==> src/rtl/posit_decoder_param.sv <==
// Parametrised posit decoder with valid/ready handshakes: unpacks an N-bit posit
// into sign, regime k, exponent and hidden-bit mantissa, one regime bit per cycle.
module posit_decoder_param #(
  parameter  int N  = 32,
  parameter  int ES = 3,
  localparam int KW = $clog2(N) + 1,
  localparam int EW = (ES == 0) ? 1 : ES
) (
  input  logic          clk,
  input  logic          rst,
  input  logic          in_valid,
  output logic          in_ready,
  input  logic [N-1:0]  posit_in,
  output logic          out_valid,
  input  logic          out_ready,
  output logic          sign,
  output logic [KW-1:0] k,
  output logic [EW-1:0] exp,
  output logic [N-1:0]  mantissa,
  output logic          zero,
  output logic          nar,
  output logic [2:0]    dbg_state_o
);

  // Handshakes: a word moves on the input side when in_valid && in_ready, and a
  // result moves on the output side when out_valid && out_ready, both at posedge.
  typedef enum logic [2:0] {
    S_IDLE, S_PREP, S_REGIME, S_EXP, S_FRAC, S_DONE
  } state_t;

  localparam logic [N-1:0]  NAR_W = {1'b1, {(N-1){1'b0}}};
  localparam logic [KW-1:0] ONE   = KW'(1);
  localparam logic [KW-1:0] LAST  = KW'(N - 1);

  state_t        state_q;
  logic [N-1:0]  word_q;
  logic [N-1:0]  sr_q;
  logic          pol_q;
  logic [KW-1:0] r_q;
  logic [KW-1:0] c_q;
  logic          out_valid_q;
  logic          sign_q;
  logic [KW-1:0] k_q;
  logic [EW-1:0] exp_q;
  logic [N-1:0]  mant_q;
  logic          zero_q;
  logic          nar_q;

  logic [N-1:0]  abs_w;
  logic          same;
  logic [KW-1:0] r_inc;
  logic [KW-1:0] r_fin;
  logic [KW-1:0] k_fin;
  logic          regime_end;
  logic [EW-1:0] exp_field;
  logic [N-1:0]  sr_after_exp;

  assign abs_w      = word_q[N-1] ? -word_q : word_q;
  assign same       = (sr_q[N-1] == pol_q);
  assign r_inc      = r_q + ONE;
  assign r_fin      = same ? r_inc : r_q;
  assign k_fin      = pol_q ? (r_fin - ONE) : (-r_fin);
  // A run that fills every non-sign bit ends without a terminator.
  assign regime_end = !same || ((c_q + ONE) == LAST);

  generate
    if (ES > 0) begin : g_exp
      assign exp_field    = sr_q[N-1 -: EW];
      assign sr_after_exp = sr_q << ES;
    end else begin : g_noexp
      assign exp_field    = '0;
      assign sr_after_exp = sr_q;
    end
  endgenerate

  always_ff @(posedge clk or posedge rst) begin
    if (rst) begin
      state_q     <= S_IDLE;
      word_q      <= '0;
      sr_q        <= '0;
      pol_q       <= 1'b0;
      r_q         <= '0;
      c_q         <= '0;
      out_valid_q <= 1'b0;
      sign_q      <= 1'b0;
      k_q         <= '0;
      exp_q       <= '0;
      mant_q      <= '0;
      zero_q      <= 1'b0;
      nar_q       <= 1'b0;
    end else begin
      case (state_q)
        S_IDLE: begin
          if (in_valid) begin
            word_q  <= posit_in;
            state_q <= S_PREP;
          end
        end
        S_PREP: begin
          if (word_q == '0) begin
            zero_q      <= 1'b1;
            nar_q       <= 1'b0;
            out_valid_q <= 1'b1;
            state_q     <= S_DONE;
          end else if (word_q == NAR_W) begin
            nar_q       <= 1'b1;
            zero_q      <= 1'b0;
            out_valid_q <= 1'b1;
            state_q     <= S_DONE;
          end else begin
            sign_q  <= word_q[N-1];
            word_q  <= abs_w;
            zero_q  <= 1'b0;
            nar_q   <= 1'b0;
            sr_q    <= abs_w << 1;
            pol_q   <= abs_w[N-2];
            r_q     <= '0;
            c_q     <= '0;
            state_q <= S_REGIME;
          end
        end
        S_REGIME: begin
          sr_q <= sr_q << 1;
          c_q  <= c_q + ONE;
          r_q  <= r_fin;
          if (regime_end) begin
            k_q     <= k_fin;
            state_q <= S_EXP;
          end
        end
        S_EXP: begin
          exp_q   <= exp_field;
          sr_q    <= sr_after_exp;
          state_q <= S_FRAC;
        end
        S_FRAC: begin
          mant_q      <= {1'b1, sr_q[N-1:1]};
          out_valid_q <= 1'b1;
          state_q     <= S_DONE;
        end
        S_DONE: begin
          if (out_ready) begin
            out_valid_q <= 1'b0;
            state_q     <= S_IDLE;
          end
        end
        default: state_q <= S_IDLE;
      endcase
    end
  end

  assign in_ready    = (state_q == S_IDLE);
  assign out_valid   = out_valid_q;
  assign sign        = sign_q;
  assign k           = k_q;
  assign exp         = exp_q;
  assign mantissa    = mant_q;
  assign zero        = zero_q;
  assign nar         = nar_q;
  assign dbg_state_o = state_q;

endmodule

==> config.mk <==
export PLATFORM = asap7
export DESIGN_NAME = posit_decoder_param
export DESIGN_NICKNAME = d
export VERILOG_FILES = /design/src/rtl/posit_decoder_param.sv
export SDC_FILE = /design/constraint.sdc
export NUM_CORES = 1
export LEC_CHECK = 0
export ABC_AREA = 1
export BUFFER_PORTS_ARGS = -buffer_cell BUFx2_ASAP7_75t_R
export CORE_MARGIN = 1
export CORE_UTILIZATION = 65
export CORNER = BC
export CTS_CLUSTER_SIZE = 28
export DETAILED_ROUTE_END_ITERATION = 12
export PLACE_DENSITY_LB_ADDON = 0.05
export SKIP_CTS_REPAIR_TIMING = 1
export SYNTH_ARGS = -nofsm -noshare
export SYNTH_HDL_FRONTEND = slang
export SYNTH_SLANG_ARGS = --single-unit
==> constraint.sdc <==
# times in ps, capacitances in fF
create_clock -name clk -period 770 [get_ports clk]
set_clock_uncertainty 15 [all_clocks]
set_input_delay 77 -clock clk [delete_from_list [all_inputs] [get_ports clk]]
set_output_delay 77 -clock clk [all_outputs]
set_load 5 [all_outputs]
==> run summary, run 1 <==
The flow ran to the end, and the final reports show no timing, DRC or antenna violations. The Yosys warning count was 1. In this run, distinct cell masters in the synthesized netlist total 35. Global routing consumed, over all layers together, 11.87% of the routing resources. For the I/O pin count, the log shows 85. The total detailed-routing wirelength is 2293 um, and the clock tree buffer depth is 2.

After detailed routing, the number of remaining DRC violations is 0. The number of optimization iterations in the first detailed-route pass came out at 4. The run gives 139 as the initial DRC count.

Counting the buffers created by CTS gives 17. The total power per unit cell area works out to 14530 nW/um2. In this run the tool buffered the top-level ports with 84 buffer cells. Setup violations remaining at the end of the flow were counted as 0. The core region is 177.9 um2. For the netlist area before placement, the log shows 118.0 um2. The startpoint identified for the worst hold timing path is posit_in[0]. Entering global routing, the biggest net connects 67 pins. In the routed layout, each cell is associated on average with a via count of 6.919.

In the final timing run, aggregate negative setup slack is 0 ps. The root buffer cell is BUFx4_ASAP7_75t_R. In this run the biggest area consumer among cell types represents 39.82% of the synthesized area. The total overflow left after global routing is 0.

The final count of hold timing violations came out at 0. The per-instance average area after synthesis was 0.1329 um2; the portion of the clock cycle consumed by the worst path in the final layout was 59.42%. The tools report the sequential-to-total area share from yosys stat as 39.82%. The overall power of the completed layout was 1.950 mW; the average wire per cell in the routed design was 1.935 um. The synthesized design contains 124 register bits. Routability-driven placement finished with a final weighted congestion of 0.5728. The largest area contributor in the synthesized netlist was DFFASRHQNx1_ASAP7_75t_R.

0 antenna diodes ended up in the layout. In this run the static leakage power is 65.25 nW. The post-layout instance area was 134.2 um2.

The run gives 1110 as the number of nets at the end of the flow. For the clock sink total, the log shows 124. The largest fanout on the critical path is 48.

The startpoint identified for the worst register-to-register timing path is dbg_state_o[2]. IR analysis of the VDD net gives a maximum drop of 3.602 mV. The worst setup path is captured at a flop. From bottom edge to top edge, the die measures 15.48 um.

The H-tree was split into 4 levels. Across the run, the number of max-cap violations was 0. For the post-DP HPWL, the log shows 1731 um. The synthesized instance count is 888.

The class of the most critical hold timing path is in2reg. The first global-routing pass estimated 3702 um of wire. The count of standard-cell rows is 49. Source of the critical timing path: dbg_state_o[2]. The tools report the starting utilization of the core area as 66.36%.

Compared with the post-synthesis result, the final layout area differs by 13.67%. The clock network latency to the later pin of the worst-skew pair is 62 ps, and the number of pins with negative max-slew slack in the final report is 0. In this run the horizontal extent of the chip is 15.48 um. In this run the remaining antenna-violating nets after routing total 0.

STA puts the critical path data required time at 810 ps. The run gives 497 ps as the critical path arrival. The final route contains 8199 vias. The clock transition at the registers of the reported paths is 12 ps, and the relative slew slack is 37.11%. The final critical path time including I/O delays and setup was 457.6 ps. The placed instances occupy a cell area of 129.0 um2. For the maximum clock rate, the log shows 2.185 GHz.

TritonCTS built the clock tree. Ranked by total cell area, the synthesized netlist is headed by DFFASRHQNx1_ASAP7_75t_R, NOR2x1_ASAP7_75t_R, AO21x1_ASAP7_75t_R, OAI21x1_ASAP7_75t_R, AOI21x1_ASAP7_75t_R. The share of cells above drive strength 1 was 19.87%.

The slew at the pin with the worst max-slew slack works out to 201.3 ps. The tools report the via count of the first global-routing pass as 7447. STA classifies the critical path startpoint as a flop. By startpoint and endpoint, the worst setup path is classified as reg2reg. Setup repair after global routing left no endpoint under its margin. The run gives 239.5 um2 as the die outline area.
-- final cells by class --
cell class,count,area [um2]
multi-input cells,592,61.57
flip-flops and latches,124,47.01
fillers,967,43.71
repair buffers,89,6.561
inverters,126,5.599
tie cells,124,5.424
clock buffers,21,4.184
well taps,98,2.858
clock inverters,11,0.9769
-- final timing paths --
| check | slack [ps] | endpoint | cells past startpoint |
|---|---|---|---|
| max | 312 | sr_q[29] | 8 |
| min | 14 | word_q[0] | 2 |
| max reg2reg | 312 | sr_q[29] | 8 |
| min reg2reg | 27 | r_q[1] | 1 |
| max in group asynchronous | 582 | sr_q[19] | 3 |
| min in group asynchronous | 28 | mantissa[6] | 2 |
-- logic make-up after synthesis --
family          count (synthesis)  synth area share, %
compound gates                256                23.60
xor+xnor                       32                4.348
buf+inv                       171                7.979
flops                         124                39.82
other cells                     1              0.03706
simple gates                  304                24.21
-- cells in the final DEF (no fill, tap or decap), types with 22 or more instances in the layout --
master	count
INVx1_ASAP7_75t_R	122
OAI21x1_ASAP7_75t_R	54
TIEHIx1_ASAP7_75t_R	124
NAND2x1_ASAP7_75t_R	57
AO22x1_ASAP7_75t_R	22
AOI21x1_ASAP7_75t_R	50
DFFASRHQNx1_ASAP7_75t_R	124
NOR2x1_ASAP7_75t_R	133
AND2x2_ASAP7_75t_R	35
AO21x1_ASAP7_75t_R	98
XOR2x2_ASAP7_75t_R	25
BUFx2_ASAP7_75t_R	84
AND3x1_ASAP7_75t_R	38
-- stage by stage --
step / std cells / hold slack (ps) / setup WS, ps / util, %
floorplan: 1011 / 21.86 / 447.7 / -
global placement: 1153 / 26.09 / 324.9 / 72.53
detailed placement: 1153 / 25.87 / 320.9 / 72.53
CTS: 1185 / 12.64 / 316.3 / 75.43
global route: 1185 / 11.48 / 293.5 / 75.43
finish: 1185 / 13.76 / 312.4 / 75.43
-- power by group --
part           leakage (nW)  switching, mW  internal [mW]
combinational          46.5          0.694          0.482
clock                  4.70          0.110          0.160
sequential             14.1          0.113          0.391
total                  65.2          0.917           1.03
-- cell usage after synthesis --
master	count
INVx3_ASAP7_75t_R	1
AO22x1_ASAP7_75t_R	22
OAI22x1_ASAP7_75t_R	8
AND3x1_ASAP7_75t_R	38
OR5x1_ASAP7_75t_R	1
BUFx2_ASAP7_75t_R	32
NAND3x2_ASAP7_75t_R	1
AND2x2_ASAP7_75t_R	35
OR4x1_ASAP7_75t_R	2
AOI22x1_ASAP7_75t_R	11
NOR3x1_ASAP7_75t_R	2
AND4x1_ASAP7_75t_R	6
BUFx3_ASAP7_75t_R	6
AND5x1_ASAP7_75t_R	1
OA21x2_ASAP7_75t_R	7
NAND2x1_ASAP7_75t_R	57
BUFx6f_ASAP7_75t_R	6
NAND2x2_ASAP7_75t_R	4
INVx1_ASAP7_75t_R	123
BUFx4f_ASAP7_75t_R	1
AO32x1_ASAP7_75t_R	2
NAND3x1_ASAP7_75t_R	16
DFFASRHQNx1_ASAP7_75t_R	124
OA22x2_ASAP7_75t_R	3
TIEHIx1_ASAP7_75t_R	1
OA211x2_ASAP7_75t_R	1
AOI21x1_ASAP7_75t_R	50
NOR2x1_ASAP7_75t_R	133
OR2x2_ASAP7_75t_R	7
XOR2x2_ASAP7_75t_R	25
XNOR2x2_ASAP7_75t_R	7
INVx2_ASAP7_75t_R	2
NOR2x2_ASAP7_75t_R	1
OAI21x1_ASAP7_75t_R	54
AO21x1_ASAP7_75t_R	98
-- per-layer routing --
metal  track usage, %  vias to the layer above  routed length, um
M3              23.46                      548               1129
M5              2.948                        0                 59
M7                  0                        -                  0
M1                  -                     3134                  -
M2              29.05                     4462                824
M4              2.788                       55                280
M6                  0                        0                  0
-- registers in the layout (all words and copies together) (netlist names) --
register / cells
c_q: 6
dbg_state_o: 3
exp: 3
k: 6
mantissa: 32
nar: 1
out_valid: 1
pol_q: 1
r_q: 6
sign: 1
sr_q: 31
word_q: 32
zero: 1
-- critical path, stage by stage (launching register included) --
cell and delay (ps):
DFFASRHQNx1_ASAP7_75t_R 57, INVx1_ASAP7_75t_R 17, NOR2x1_ASAP7_75t_R 47, INVx1_ASAP7_75t_R 99
NAND2x1_ASAP7_75t_R 33, BUFx3_ASAP7_75t_R 61, INVx1_ASAP7_75t_R 75, NOR2x1_ASAP7_75t_R 21
AOI21x1_ASAP7_75t_R 11
No activity file was read; power rests on OpenSTA's default activity.
==> run 2, diff against run 1 <==
Settings changed: ABC_AREA 1 to 0, CORE_UTILIZATION 65 to 61.
Clock period 770 ps to 450 ps, I/O delays scaled along.
==> run summary, run 2 <==
The final count of hold timing violations is 3. Setup repair after global routing left no endpoint under its margin. The run gives 17 as the total clock buffers created by CTS.

The routed design has 2602 um of wire. The cell sitting at the root of the clock tree is a BUFx4_ASAP7_75t_R. The most used flip-flop cell after synthesis is DFFASRHQNx1_ASAP7_75t_R.

Data on the critical path is required at its endpoint by 483 ps. Power spread over the standard cell area amounts to 24480 nW/um2. The run gives 0 as the number of design rule violations left after detail routing. The critical path in this run is classified as reg2reg. The maximum number of pins on one net before global-route repair was 82. The power dissipated by switching net loads was 1.466 mW.

The leakage power summed over all cells came out at 70.74 nW. Counting every sink on the clock net gives 124. By area the synthesized netlist is led by DFFASRHQNx1_ASAP7_75t_R, OA21x2_ASAP7_75t_R, AO21x1_ASAP7_75t_R, XNOR2x2_ASAP7_75t_R, NAND2x1_ASAP7_75t_R. The flop and latch count out of synthesis was 124. For the clock tree buffer depth, the log shows 2. The run finished, with violations left.

The library cells used most frequently in the layout, excluding fill and tap cells, are BUFx2_ASAP7_75t_R, DFFASRHQNx1_ASAP7_75t_R, TIEHIx1_ASAP7_75t_R. Detailed placement finished with a half-perimeter wire length of 1815 um. After synthesis, the largest area contributor takes up 38.97% of total cell area. The combinational power share is 58.4%, and the share of cells above drive strength 1 is 35.39%. The checks that failed: negative hold slack. The congestion estimate from routability-driven global placement came to 0.5934. From synthesis to final layout, the design area changed by 14.73%. The min-delay analysis places its worst path in the category in2async.

The logs give 7717 for the via count of the first global-routing pass and 0 for the sum of overflow across all layers after global routing. Row generation in the floorplan step produced 51 rows. For the worst-skew pair, the clock arrives at the later sink with an insertion delay of 63 ps. The first global-routing pass estimated 4020 um of wire.

The Yosys warning count is 1. After detailed routing, the number of vias per cell comes to 7.603. The run gives 2.881 GHz as the maximum clock rate.

The worst setup path is captured at a flop. The net count of the finished layout is 1111. Relative slew slack: 32.04%. Across every metal layer, demand over resource in global routing totals 12.03%. The worst hold margin was -4.455 ps; the internal power contribution was 1.921 mW.

The port buffer count works out to 84. The largest area contributor in the synthesized netlist is DFFASRHQNx1_ASAP7_75t_R. Cells fill 71.86% of the core in the end. The overall power of the completed layout was 3.387 mW; the core area was 192.6 um2. VDD sags by at most 6.559 mV. For this run, asynchronously set or reset flops after synthesis account for 100.0%. The run gives 0 as the number of setup violations in the final report.

In this run switching power makes up 43.29% of total power. Sorting the synthesized cells by how often they occur yields DFFASRHQNx1_ASAP7_75t_R, INVx1_ASAP7_75t_R, AO21x1_ASAP7_75t_R, OA21x2_ASAP7_75t_R, BUFx2_ASAP7_75t_R. Of all nets on the critical path, the largest fanout is 32. The most frequent standard cell in the layout excluding fill and tap cells is BUFx2_ASAP7_75t_R.

From bottom edge to top edge, the die measures 16.06 um. Counting distinct cell types in the post-synthesis netlist gives 45. The final critical path time including I/O delays and setup is 347.0 ps. The tools report the total negative slack for setup checks as 0 ps. For the pin with the worst max-slew slack, the measured transition is 217.5 ps. Data on the critical path arrives at its endpoint at 380 ps. 0 antenna diodes ended up in the layout. The H-tree was split into 4 levels. For the count of nets left with antenna violations after detail routing, the log shows 0. The number of max-capacitance violations reported came out at 0. Per-instance average area after synthesis: 0.1386 um2. In this run, flip-flops and latches consume 27.8% of the power.

In this run, the number of DRC markers left after iteration 0 of detailed routing was 247. For the synthesized instance count, the log shows 870. The worst path uses 77.12% of the clock period. The most frequent cell after synthesis was DFFASRHQNx1_ASAP7_75t_R.

In this run the horizontal extent of the chip is 16.06 um. Of the total power, the clock network draws 13.8%. Number of pins with negative max-slew slack in the final report: 0.

The die outline area is 258.0 um2. STA classifies the critical path startpoint as a flop. Dividing the detail-routed wire length by the instance count gives 2.187 um. TritonCTS built the clock tree. Across all layers, the routed design uses 9048 vias.

The first detailed-routing pass ran for 4 iterations. The initial utilization of the core area, before any placement, comes to 62.63%. The synthesized netlist occupies a cell area of 120.6 um2. The logs give 85 for the I/O pin count and 38.97% for the sequential-to-total area share from yosys stat. After clock tree synthesis, the clock-pin slew on the worst setup and hold paths is 14 ps.
## run 2: changes by cell type after synthesis, sizes merged, moves of 30 or more
cell / before / now
AO21: 98 / 64
OA21: 7 / 64
NOR2: 134 / 8
AOI21: 50 / 10
INV: 126 / 96
BUF: 45 / 81
OR3: 0 / 43
OAI21: 54 / 16
## run 2: final cells by class
| cell class | instances | area, um2 |
|---|---|---|
| Tap cell | 102 | 2.974 |
| Timing Repair Buffer | 144 | 10.83 |
| Fill cell | 1058 | 54.19 |
| Inverter | 96 | 4.272 |
| Sequential cell | 124 | 47.01 |
| Clock inverter | 11 | 1.181 |
| Multi-Input combinational cell | 568 | 62.52 |
| Tie cell | 124 | 5.424 |
| Clock buffer | 21 | 4.184 |
## run 2: power groups by stage
stage | Clock (mW) | Sequential (mW) | Combinational [mW]
after floorplan | 0 | 0.845 | 1.89
after global placement | 0 | 0.943 | 1.94
after detailed placement | 0 | 0.946 | 1.96
after CTS | 0.470 | 0.937 | 1.96
after global routing | 0.482 | 0.952 | 2.05
final | 0.468 | 0.940 | 1.98
## run 2: per-stage QoR
step                setup WS (ps)  cells  instance area [um2]
floorplan                   159.7    993                126.0
global placement            115.1   1109                129.5
detailed placement          110.8   1109                129.5
CTS                         105.6   1141                134.8
global route                89.84   1190                138.4
finish                      103.0   1190                138.4
## run 2: kinds of logic (layout without fill, tap and decap cells)
family	Yosys count	after routing	synth area share [%]
AND/OR/NAND/NOR	268	268	20.66
AO/OA/AOI/OAI	265	265	26.52
other	1	124	0.03626
flip-flops	124	124	38.97
buffers and inverters	177	272	9.162
XOR/XNOR	35	35	4.654
## run 2: final timing paths
path | slack [ps] | from | depth (start not counted) | to
worst max-delay path | 103 | dbg_state_o[1] | 6 | word_q[7]
worst min-delay path | -4 | rst | 2 | exp[1]
worst max register to register | 103 | dbg_state_o[1] | 6 | word_q[7]
worst min register to register | 23 | mantissa[31] | 1 | mantissa[31]
max in group asynchronous | 333 | rst | 3 | word_q[13]
min in group clk | 1 | posit_in[27] | 5 | word_q[27]
## run 2: routing by layer
metal | up-vias | wire (um) | track usage [%]
M6 | 0 | 0 | 0
M5 | 2 | 79 | 3.235
M7 | - | 0 | 0
M2 | 4878 | 922 | 30.27
M1 | 3329 | - | -
M3 | 764 | 1226 | 22.65
M4 | 75 | 373 | 3.208
## run 2: critical path, cell delays in order (launching register included)
cell and delay (ps):
DFFASRHQNx1_ASAP7_75t_R 61, INVx1_ASAP7_75t_R 47, OR3x1_ASAP7_75t_R 44, AO21x1_ASAP7_75t_R 47, BUFx6f_ASAP7_75t_R 31, NAND2x2_ASAP7_75t_R 45
OA21x2_ASAP7_75t_R 28
==> run 3, diff against run 2 <==
Settings changed: CORE_UTILIZATION 61 to 55.
Clock period 450 ps to 312 ps, I/O delays scaled along.
==> run summary, run 3 (synthesis results as in run 2) <==
The run finished with clean final reports. For this block, the via count after detailed routing is 9370. For the die outline area, the log shows 282.5 um2. The run gives 3.353 GHz as the maximum clock rate. The sum of overflow across all layers after global routing was 0; the total clock buffers created by CTS was 17. The beginning of the worst register-to-register path is word_q[9]. The library cell used most frequently in the layout, excluding fill and tap cells, is BUFx2_ASAP7_75t_R.

The setup path with the least slack is of type reg2reg. In this run the tool buffered the top-level ports with 84 buffer cells. In the finished design, the share of the clock period the worst path needs comes to 95.58%. The initial DRC count was 268. The run gives 0 as the final count of hold timing violations.

TritonCTS built the clock tree. The number of pins with negative max-slew slack in the final report is 0. Dividing the detail-routed wire length by the instance count gives 2.163 um. The run gives 67.01% as the final design utilization. In the routed layout, each cell is associated on average with a via count of 7.431. The run gives 1237 as the count of filler cells inserted in the layout.

VDD sags by at most 9.604 mV. The capturing instance or port of the critical path is word_q[15]. Setup violations remaining at the end of the flow were counted as 0. The tools report the source of the critical timing path as word_q[9]. Summing all multi-input logic gate instances after layout gives 62.52 um2.

No sink is reached through more buffers than the 2 on the longest clock path. Total track usage: 11.52%. The die is 16.81 um tall. Across the whole layout, storage elements account for 47.01 um2. The worst reg-to-reg path cell count was 7; the clock transition at the registers of the reported paths was 12 ps.

At the later pin of the worst-skew pair, clock insertion delay measures 63 ps. The run gives 0 as the number of antenna cells inserted. From synthesis to final layout, the design area changed by 19.40%. The library cells used most frequently in the layout, excluding fill and tap cells, are BUFx2_ASAP7_75t_R, DFFASRHQNx1_ASAP7_75t_R, TIEHIx1_ASAP7_75t_R. Once the floorplan was initialized, standard cells occupied 56.12% of the core.

STA puts the critical path data required time at 346 ps. The number of design rule violations left after detail routing is 0. Class of the most critical hold timing path: in2reg.

In this run the tightest slew margin relative to its limit is 49.13%. The total power per unit cell area came out at 34660 nW/um2. Setup repair after global routing left no endpoint under its margin.

At the pin with the least slew margin, the transition time is 162.8 ps. The global placer's final weighted congestion is 0.6269, and the total detailed-routing wirelength is 2727 um. The capturing point of the worst reg2reg path was word_q[15].

The final critical path time including I/O delays and setup was 298.2 ps. Row generation in the floorplan step produced 54 rows. Before antenna repair, the detailed router went through 4 iterations.

Critical path arrival: 332 ps. The root buffer cell was BUFx4_ASAP7_75t_R. After detailed placement, the total cell area comes to 131.9 um2.

After routing the design area is 144.0 um2. Detailed placement ended at an HPWL of 1951 um. The largest fanout on the critical path came out at 18. Measured along the x axis, the die boundary spans 16.81 um.

The first global-routing pass estimated 4158 um of wire. The H-tree was split into 4 levels. The via count of the first global-routing pass is 7870, and the setup slack on the worst flop-to-flop path is 14 ps. In this run the static leakage power is 74.19 nW. Across the run, the number of max-cap violations was 0. 85 I/O pins were placed. The run gives 124 as the clock sink total. STA classifies the critical path startpoint as a flop. The final layout contains 1176 nets.

Type of destination of the critical path: a flop. Cells with a size suffix above 1 make up 39.03% of the layout. For the total negative slack for setup checks, the log shows 0 ps. Maximum number of pins on one net before global-route repair: 61.

The core region is 214.9 um2. Once detail routing completed, the nets flagged for antenna violations numbered 0.
-- run 3: layer usage --
metal | global-route usage (%) | share of wire, % | routed length (um)
M2 | 29.36 | 38 | 1033
M3 | 21.48 | 47 | 1293
M4 | 3.407 | 12 | 336
M5 | 2.564 | 2.3 | 64
M6 | 0 | 0 | 0
M7 | 0 | 0 | 0
-- run 3: final cells by class --
cell class	count	share of cell area, %
Multi-Input combinational cell	568	43.41
Sequential cell	124	32.64
Timing Repair Buffer	209	11.08
Tie cell	124	3.766
Inverter	96	2.966
Clock buffer	19	2.511
Tap cell	108	2.187
Clock inverter	13	1.448
-- run 3: worst max-delay path: stages (launching register included) --
cell	delay [ps]
DFFASRHQNx1_ASAP7_75t_R	62
AND3x1_ASAP7_75t_R	31
AND4x2_ASAP7_75t_R	37
AO21x1_ASAP7_75t_R	24
BUFx3_ASAP7_75t_R	29
NAND2x2_ASAP7_75t_R	29
AOI22x1_ASAP7_75t_R	23
BUFx2_ASAP7_75t_R	17
-- run 3: power by group --
group          switching [mW]  leakage [nW]  internal, mW
combinational            1.60          55.0          1.44
clock                   0.293          4.38         0.350
sequential              0.280          14.8          1.02
-- run 3: worst min path at each step --
stage / from / cells after the start / end / slack, ps
after floorplan: posit_in[13] / 2 / word_q[13] / 19
after global placement: mantissa[31] / 1 / mantissa[31] / 22
after detailed placement: mantissa[31] / 1 / mantissa[31] / 23
after CTS: posit_in[8] / 3 / word_q[8] / -34
after global routing: posit_in[4] / 5 / word_q[4] / 0.2
final: posit_in[8] / 6 / word_q[8] / 2
-- run 3: stage by stage --
stage / cells / setup slack [ps] / hold WS (ps) / power (mW)
2_1_floorplan: 993 / 35.52 / 19.18 / 3.949
3_3_place_gp: 1141 / 39.11 / 22.39 / 4.255
3_5_place_dp: 1141 / 36.71 / 22.78 / 4.268
4_1_cts: 1173 / 31.86 / -33.53 / 4.910
5_1_grt: 1261 / 6.332 / 0.2305 / 5.143
6_report: 1261 / 13.78 / 2.342 / 4.992
